### src/rtl/mips_pkg.sv
// Shared MIPS datapath widths used by the ID-stage immediate logic.
package mips_pkg;
   localparam int NB_IMM  = 16;
   localparam int NB_WORD = 32;
endpackage

### src/rtl/sign_ext_comb.sv
// Parameterised combinational sign extender: replicates the input MSB into the upper bits.
module sign_ext_comb #(
   parameter int NB_IN  = 16,
   parameter int NB_OUT = 32
) (
   input  logic [NB_IN-1:0]  value,
   output logic [NB_OUT-1:0] extended
);

   // Equal widths would need a zero-width replicate, so pass straight through instead.
   generate
      if (NB_OUT == NB_IN) begin : g_pass
         assign extended = value;
      end else begin : g_extend
         assign extended = {{(NB_OUT-NB_IN){value[NB_IN-1]}}, value};
      end
   endgenerate

endmodule

### src/rtl/ext_signo_unit.sv
// ID-stage immediate extender: sign/zero/LUI/branch variants plus a registered sign-extended copy.
module ext_signo_unit
   import mips_pkg::*;
#(
   parameter int NB_UNEXTEND = NB_IMM,
   parameter int NB_EXTEND   = NB_WORD
) (
   input  logic                   i_clock,
   input  logic                   i_reset,
   input  logic [NB_UNEXTEND-1:0] i_unextended,
   input  logic                   i_enable,
   output logic [NB_EXTEND-1:0]   o_extended,
   output logic [NB_EXTEND-1:0]   o_zero_extended,
   output logic [NB_EXTEND-1:0]   o_upper,
   output logic [NB_EXTEND-1:0]   o_branch_offset,
   output logic [NB_EXTEND-1:0]   o_extended_q,
   output logic                   o_valid_q
);

   generate
      if (NB_UNEXTEND < 1) begin : g_bad_in
         $error("ext_signo_unit: NB_UNEXTEND must be >= 1");
      end
      if (NB_EXTEND < NB_UNEXTEND) begin : g_bad_width
         $error("ext_signo_unit: NB_EXTEND must be >= NB_UNEXTEND");
      end
   endgenerate

   sign_ext_comb #(
      .NB_IN  (NB_UNEXTEND),
      .NB_OUT (NB_EXTEND)
   ) u_sign_ext (
      .value    (i_unextended),
      .extended (o_extended)
   );

   generate
      if (NB_EXTEND == NB_UNEXTEND) begin : g_same_width
         assign o_zero_extended = i_unextended;
         assign o_upper         = i_unextended;
      end else begin : g_wider
         assign o_zero_extended = {{(NB_EXTEND-NB_UNEXTEND){1'b0}}, i_unextended};
         assign o_upper         = {i_unextended, {(NB_EXTEND-NB_UNEXTEND){1'b0}}};
      end
   endgenerate

   // Word-aligned branch offset; the two MSBs shifted out are intentionally lost.
   assign o_branch_offset = o_extended << 2;

   always_ff @(posedge i_clock) begin
      if (!i_reset) begin
         o_extended_q <= '0;
         o_valid_q    <= 1'b0;
      end else if (i_enable) begin
         o_extended_q <= o_extended;
         o_valid_q    <= 1'b1;
      end else begin
         o_valid_q    <= 1'b0;
      end
   end

endmodule

### config.mk
export PLATFORM = asap7
export DESIGN_NAME = ext_signo_unit
export DESIGN_NICKNAME = d
export VERILOG_FILES = /design/src/rtl/mips_pkg.sv /design/src/rtl/sign_ext_comb.sv /design/src/rtl/ext_signo_unit.sv
export SDC_FILE = /design/constraint.sdc
export NUM_CORES = 1
export LEC_CHECK = 0
export ABC_AREA = 1
export BUFFER_PORTS_ARGS = -buffer_cell BUFx2_ASAP7_75t_R
export CAP_MARGIN = 5
export CORE_MARGIN = 1.2
export CORE_UTILIZATION = 39
export CORNER = TC
export CTS_CLUSTER_SIZE = 12
export DETAILED_ROUTE_END_ITERATION = 10
export GPL_TIMING_DRIVEN = 1
export PLACE_DENSITY = 0.83
export SLEW_MARGIN = 10
export SYNTH_ARGS = -nofsm -noshare
export SYNTH_HDL_FRONTEND = slang
export SYNTH_SLANG_ARGS = --single-unit
### constraint.sdc
# times in ps, capacitances in fF
create_clock -name i_clock -period 149 [get_ports i_clock]
set_input_delay 7.45 -clock i_clock [delete_from_list [all_inputs] [get_ports i_clock]]
set_output_delay 7.45 -clock i_clock [all_outputs]
set_load 1 [all_outputs]
==> results of run 1 <==
-- how the worst min path moves through the flow --
stage | from | endpoint | cells past startpoint
6_report | i_unextended[14] | o_extended_q[14]$_SDFFE_PN0P_ | 4
5_1_grt | i_unextended[2] | o_extended_q[2]$_SDFFE_PN0P_ | 4
4_1_cts | i_unextended[14] | o_extended_q[14]$_SDFFE_PN0P_ | 4
3_5_place_dp | i_unextended[14] | o_extended_q[14]$_SDFFE_PN0P_ | 3
3_3_place_gp | i_unextended[14] | o_extended_q[14]$_SDFFE_PN0P_ | 3
2_1_floorplan | i_unextended[3] | o_extended_q[3]$_SDFFE_PN0P_ | 2
-- through the flow --
step / cells / setup TNS, ps / hold slack, ps / setup slack [ps]
after floorplan: 267 / 0 / 14.7 / 2.70
after global placement: 323 / 0 / 39.5 / 23.2
after detailed placement: 323 / 0 / 40.0 / 22.0
after CTS: 344 / -347 / 1.52 / -21.0
after global routing: 353 / -462 / 0.645 / -28.0
final: 353 / -301 / 3.05 / -18.3
-- routing by layer --
metal | GRT usage | part of all wire
M3 | 0.0959 | 0.35
M7 | 0 | 0
M6 | 0 | 0
M2 | 0.110 | 0.33
M5 | 0.0490 | 0.12
M4 | 0.0573 | 0.19
-- area by class of cell --
type,count,share of cell area
clock buffer,4,0.0101
sequential,17,0.172
tie,34,0.0517
tap,56,0.0568
multi-input combinational,49,0.206
inverter,18,0.0329
timing repair buffer,175,0.470
-- sequential cells by signal, indices dropped and copies added, names as in the netlist --
name	cells
o_valid_q	1
o_extended_q	16
-- power by group --
part	internal (mW)	switching, mW	leakage, nW
clock network	0.0274	0.0427	0.273
registers	0.143	0.00245	3.86
logic	0.0835	0.0872	19.6
-- cells in the final DEF (no fill, tap or decap), drive strengths merged --
cell type,netlist,layout
AND2,1,1
DFFHQN,17,17
INV,18,18
TIELO,1,34
BUF,149,179
OAI21,16,16
NOR2,32,32
-- what timing repair did --
action                                  4_1_cts  5_1_grt
setup buffers                                 1        9
gates resized for setup                      11        8
gates cloned                                  1        0
hold buffers                                 15        0
endpoints found under the setup margin       17       28
hold endpoints to repair                     15        0
-- cell families after synthesis --
group / share of synthesized area
other: 0.00188
flip-flops: 0.213
AO/OA/AOI/OAI: 0.0801
buffers and inverters: 0.532
AND/OR/NAND/NOR: 0.174
-- worst max-delay path, delay by kind of cell, from the launching register on --
kind / cells / cell delay [ps]
flip-flops: 1 / 57
buffers and inverters: 3 / 59
==> results.toml, run 1 <==
[drt]
vias = 1643
drt-vias-per-instance = 4.65
first_iter_violations = 4
m4_length_um = 107
wl_m2_um = 184
drt_pass1_iterations = 2
wire_per_inst_um = 1.58
ant_nets = 0
route.detailed.drc = 0
finalWirelength_um = 556
wl_m3_um = 196

[grt]
grt_max_degree = 25
grt.overflow.total = 0
grt_use_total = 0.0619
grt_pass1_wl_um = 797
first_global_vias = 1613

[synthesis]
synth_area_leader_cell = "BUFx2"
yosysUniqueCellTypes = 11
dominantRegCellSynth = "DFFHQNx1"
synthTopCellsByCount = "BUFx2 (144), NOR2x2 (20), DFFHQNx1 (17), INVx1 (17), OAI21x1 (16)"
syn_avg_cell_area_um2 = 0.0996
seq_area_frac_synth = 0.213
synth.area.top_cells = "BUFx2 (45%), DFFHQNx1 (21%), NOR2x2 (13%)"
syn_area_um2 = 23.3
syn_inst = 234
yosys.area.top_type_share = 0.450
synth-seq-cells = 17
synthArstFlopShare = 0
synth_warnings = 1
yosysMostFrequentCell = "BUFx2"

[placement]
io_buffers = 145
place_hpwl_um = 460
gp_congestion = 0.523
placed_area_um2 = 26.0

[clocking]
cts_sinks = 17
clk_path_buf_depth = 2
tritoncts = "built"
htreeDepth = 1
clk_pin_slew_ps = 31
numCtsBuffers = 3
clock_latency_ps = 44
cts_root_buf = "BUFx2"

[floorplan]
die_w_um = 10.1
initial_core_util = 0.402
dieArea_um2 = 103
num_io_pins = 180
core_um2 = 58.0
num_rows = 28
die_h_um = 10.1

[sta]
slew_headroom = 0.778
setup_ws_ps = -18.3
finalHoldViolations = 0
finClkSkew_ps = 0
max_freq_mhz = 5980
min_period_ps = 167
rsz0062_at_grt = "yes"
timing.final.crit_share = 1.12
setup_viol = 17
report.final.slew_viol_count = 0
tightest_slew_ps = 71.0

[setup_path]
slowest_delay_ps = 57
crit_start = "o_extended_q[15]$_SDFFE_PN0P_"
cp_slowest_cell = "DFFHQNx1"
worstPathArrival_ps = 160
cp_data_required_time_ps = 142
crit_type = "register to output pin"
cp_cell_sequence = "INVx2, BUFx6f, BUFx3"
endpoint_kind = "output pin"
cp-start-kind = "register"
cp-endpoint = "o_extended_q[24]"
cp_max_fo = 8
reg2reg_depth = 4
r2r-end = "o_extended_q[15]$_SDFFE_PN0P_"
rrSetupSlack_ps = 25
regToRegStartpoint = "o_extended_q[15]$_SDFFE_PN0P_"

[cells_and_area]
final-seq-area_um2 = 4.96
fin_nets = 317
fin_area_um2 = 28.8
multiInputGateArea_um2 = 5.92
syn_to_final_growth_pct = 23.4
fill_cells = 305
fin_util = 0.496
antenna_cells = 0
drive_above_1_share = 0.680

[min_path]
holdCritPathClass = "primary input to register"

[power_and_ir_drop]
total_power_mw = 0.386
power_density_nw_per_um2 = 13400
max-vdd-ir-drop_mv = 2.77
p_leak_nw = 23.7

[run_status]
violations = "negative setup slack"
status = "finished with violations"

[job]
drv_cap = 0
Note: power is estimated with default switching activity, not from simulation.
==> run 2, diff against run 1 <==
- MAX_ROUTING_LAYER: default -> M5
==> results.toml, run 2 (same netlist as run 1, synthesis figures left out) <==
[sta]
tightest_slew_ps = 72.0
setup_ws_ps = -20.2
tns_ps = -327
timing.final.crit_share = 1.14
min_period_ps = 169
slew_headroom = 0.775
rsz0062_at_grt = "yes"
finClkSkew_ps = 0
setup_viol = 17
finalHoldViolations = 0
max_freq_mhz = 5910
report.final.slew_viol_count = 0

[cells_and_area]
fill_cells = 304
mostFrequentLayoutCells = "BUFx2 (153), TIELOx1 (34), NOR2x2 (20), BUFx3 (19), DFFHQNx1 (17)"
final_common_cell = "BUFx2"
final-seq-area_um2 = 4.96
drive_above_1_share = 0.684
fin_area_um2 = 28.8
fin_nets = 317
syn_to_final_growth_pct = 23.5
largest_registers = "o_extended_q x16, o_valid_q x1"
largest_reg_flops = 16
antenna_cells = 0
top_register = "o_extended_q"
multiInputGateArea_um2 = 5.92

[clocking]
cts_sinks = 17
clk_pin_slew_ps = 31
numCtsBuffers = 3
clk_path_buf_depth = 2
cts_root_buf = "BUFx2"
htreeDepth = 1
clock_latency_ps = 44
tritoncts = "built"

[floorplan]
num_io_pins = 180
dieArea_um2 = 103
die_h_um = 10.1
core_um2 = 58.0
initial_core_util = 0.402
die_w_um = 10.1
num_rows = 28

[grt]
grt_pass1_wl_um = 798
grt_max_degree = 25
grt_use_total = 0.0812
grt.overflow.total = 0
first_global_vias = 1737

[placement]
io_buffers = 145
placed_area_um2 = 26.0
gp_congestion = 0.572
place_hpwl_um = 452

[setup_path]
cp_data_required_time_ps = 142
cp_max_fo = 8
cp-start-kind = "register"
crit_type = "register to output pin"
worstPathArrival_ps = 162
endpoint_kind = "output pin"

[drt]
vias = 1621
ant_nets = 0
finalWirelength_um = 553
first_iter_violations = 10
wire_per_inst_um = 1.57
drt-vias-per-instance = 4.59
route.detailed.drc = 0
drt_pass1_iterations = 2

[min_path]
holdCritPathClass = "primary input to register"

[run_status]
status = "finished with violations"
violations = "negative setup slack"

[power_and_ir_drop]
power_density_nw_per_um2 = 13400
p_leak_nw = 23.8
max-vdd-ir-drop_mv = 2.71

[job]
drv_cap = 0
-- run 2: cell count changes in the layout (fill, tap and decap cells not counted) --
cell   delta
BUFx2     -1
BUFx3     +1
INVx1     -1
INVx2     +1
-- run 2: power by group --
part	internal [mW]	switching (mW)
sequential	0.143	0.00263
combinational	0.0837	0.0869
clock	0.0274	0.0432
total	0.254	0.133
-- run 2: final timing paths --
check                                                    from                             to  slack [ps]  cells after the start
worst max register to register  o_extended_q[15]$_SDFFE_PN0P_  o_extended_q[15]$_SDFFE_PN0P_          25                      4
worst max-delay path            o_extended_q[15]$_SDFFE_PN0P_               o_extended_q[19]         -20                      3
worst min-delay path                          i_unextended[2]   o_extended_q[2]$_SDFFE_PN0P_           4                      4
worst min register to register   o_extended_q[1]$_SDFFE_PN0P_   o_extended_q[1]$_SDFFE_PN0P_          66                      3
-- run 2: cell type report --
| class | instances | share of cell area |
|---|---|---|
| clock buffer | 4 | 0.0101 |
| tap | 56 | 0.0567 |
| timing repair buffer | 175 | 0.470 |
| tie | 34 | 0.0516 |
| sequential | 17 | 0.172 |
| multi-input combinational | 49 | 0.206 |
| inverter | 18 | 0.0334 |
-- run 2: metrics by stage --
stage,setup slack (ps),hold WS (ps),total power [mW],instances,util
CTS,-21.8,1.80,0.381,344,0.479
detailed placement,22.0,40.0,0.302,323,0.448
finish,-20.2,3.85,0.387,353,0.497
floorplan,2.70,14.7,0.282,267,-
global route,-28.7,1.84,0.405,353,0.497
global placement,23.2,39.5,0.300,323,0.448
-- run 2: worst max-delay path: stages, from the launching register on --
cell	delay, ps
DFFHQNx1	57
INVx2	17
BUFx6f	24
BUFx3	19
-- run 2: layer usage --
layer | vias to the layer above | wire length [um] | GRT usage
M1 | 641 | - | -
M2 | 702 | 211 | 0.131
M3 | 199 | 193 | 0.0943
M4 | 79 | 78 | 0.0355
M5 | 0 | 70 | 0.0524
M6 | 0 | 0 | -
M7 | - | 0 | -
-- run 2: what timing repair did --
item,4_1_cts,5_1_grt
endpoints found under the hold margin,15,0
hold buffers,15,0
setup endpoints to repair,17,29
pin swaps,0,0
setup buffers,1,9
resized for setup,10,11
cloned,1,0
==> run 3, diff against run 2 <==
==> constraint.sdc (replaced) <==
# times in ps, capacitances in fF
create_clock -name i_clock -period 149 [get_ports i_clock]
set_input_delay 14.9 -clock i_clock [delete_from_list [all_inputs] [get_ports i_clock]]
set_output_delay 14.9 -clock i_clock [all_outputs]
set_load 1 [all_outputs]
==> results.toml, run 3 (same netlist as run 1, synthesis figures left out) <==
[drt]
drt_pass1_iterations = 4
ant_nets = 0
finalWirelength_um = 568
wire_per_inst_um = 1.58
vias = 1650
wl_m2_um = 206
first_iter_violations = 17
m4_length_um = 80
wl_m3_um = 221
route.detailed.drc = 0
drt-vias-per-instance = 4.60

[grt]
first_global_vias = 1755
grt_pass1_wl_um = 798
grt_use_total = 0.0818
grt_max_degree = 36
grt.overflow.total = 0

[setup_path]
rrSetupSlack_ps = 15
crit_start = "o_extended_q[15]$_SDFFE_PN0P_"
cpLargestDelayFamily = "buffers and inverters"
regToRegStartpoint = "o_extended_q[4]$_SDFFE_PN0P_"
cp-start-kind = "register"
slowest_delay_ps = 57
cp_max_fo = 8
cp_slowest_cell = "DFFHQNx1"
path_depth = 3
reg2reg_depth = 5
crit_type = "register to output pin"
cp_data_required_time_ps = 134
cp_cell_sequence = "INVx2, BUFx6f, BUFx3"
endpoint_kind = "output pin"
critPathBufInv = 3
worstPathArrival_ps = 162
r2r-end = "o_extended_q[4]$_SDFFE_PN0P_"
cp-endpoint = "o_extended_q[27]"

[sta]
finClkSkew_ps = 0
rsz0062_at_grt = "yes"
tns_ps = -460
finalHoldViolations = 0
setup_viol = 17
min_period_ps = 177
max_freq_mhz = 5660
tightest_slew_ps = 102
timing.final.crit_share = 1.19
slew_headroom = 0.681
setup_ws_ps = -27.8
report.final.slew_viol_count = 0

[cells_and_area]
final-seq-area_um2 = 4.96
fin_util = 0.509
top_register = "o_extended_q"
syn_to_final_growth_pct = 26.5
largest_registers = "o_extended_q x16, o_valid_q x1"
multiInputGateArea_um2 = 5.92
antenna_cells = 0
largest_reg_flops = 16
fin_nets = 323
final_common_cell = "BUFx2"
drive_above_1_share = 0.690
mostFrequentLayoutCells = "BUFx2 (141), BUFx3 (37), TIELOx1 (34), NOR2x2 (20), DFFHQNx1 (17)"
fill_cells = 302

[floorplan]
core_um2 = 58.0
initial_core_util = 0.402
die_h_um = 10.1
dieArea_um2 = 103
num_io_pins = 180
num_rows = 28
die_w_um = 10.1

[placement]
place_hpwl_um = 454
io_buffers = 145
pre_cts_ws_ps = 14.7
gp_congestion = 0.573

[power_and_ir_drop]
switching_share = 0.337
seqPwrFrac = 0.370
power_density_nw_per_um2 = 13300
clkPwrFrac = 0.175
p_switching_mw = 0.132
p_int_mw = 0.260
p_leak_nw = 25.1
pwr-share-comb = 0.455
max-vdd-ir-drop_mv = 3.98

[clocking]
cts_root_buf = "BUFx2"
htreeDepth = 1
clk_path_buf_depth = 2
numCtsBuffers = 3
cts_sinks = 17
clk_pin_slew_ps = 30
tritoncts = "built"
clock_latency_ps = 44

[min_path]
hold_start = "i_reset"
min_path_cells = 4
holdCritPathClass = "primary input to register"

[job]
drv_cap = 0

[run_status]
status = "finished with violations"
violations = "negative setup slack"
run 3: tightest hold or removal path, stage by stage:
cell and delay [ps]:
BUFx2 16, BUFx6f 23, OAI21x1 11, NOR2x1 9
run 3: power groups by stage:
| stage | Combinational, mW | Sequential [mW] | Clock (mW) |
|---|---|---|---|
| final | 0.179 | 0.145 | 0.0687 |
| after global routing | 0.189 | 0.146 | 0.0750 |
| after CTS | 0.173 | 0.145 | 0.0711 |
| after detailed placement | 0.151 | 0.151 | 0 |
| after global placement | 0.149 | 0.151 | 0 |
| after floorplan | 0.131 | 0.150 | 0 |
run 3: final cells by class:
| type | count | area share |
|---|---|---|
| clock buffer | 4 | 0.00989 |
| tie | 34 | 0.0504 |
| sequential | 17 | 0.168 |
| inverter | 18 | 0.0326 |
| multi-input combinational | 49 | 0.201 |
| timing repair buffer | 181 | 0.483 |
| tap | 56 | 0.0554 |
run 3: layer usage:
layer | global-route usage | vias to the layer above | share of wire
M1 | - | 653 | -
M2 | 0.126 | 726 | 0.36
M3 | 0.112 | 197 | 0.39
M4 | 0.0331 | 74 | 0.14
M5 | 0.0398 | 0 | 0.10
M6 | - | 0 | 0
M7 | - | - | 0
run 3: metrics by stage:
stage | total power, mW | std cells | hold slack (ps) | area, um2
detailed placement | 0.302 | 322 | 47.5 | 25.9
CTS | 0.389 | 354 | 9.49 | 28.8
global placement | 0.300 | 322 | 46.9 | 25.9
finish | 0.393 | 359 | 11.2 | 29.5
floorplan | 0.282 | 267 | 22.1 | 24.8
global route | 0.410 | 359 | 10.4 | 29.5
run 3: how the worst min path moves through the flow:
stage	endpoint	slack (ps)
4_1_cts	o_extended_q[13]$_SDFFE_PN0P_	9
3_5_place_dp	o_extended_q[13]$_SDFFE_PN0P_	48
5_1_grt	o_extended_q[14]$_SDFFE_PN0P_	10
6_report	o_extended_q[13]$_SDFFE_PN0P_	11
2_1_floorplan	o_extended_q[3]$_SDFFE_PN0P_	22
3_3_place_gp	o_extended_q[14]$_SDFFE_PN0P_	47
run 3: what timing repair did:
action / CTS / global route
setup buffers: 12 / 5
cloned: 1 / 0
hold buffers: 15 / 0
gates resized for setup: 19 / 12
endpoints found under the hold margin: 15 / 0
endpoints found under the setup margin: 31 / 32
pin swaps: 0 / 0
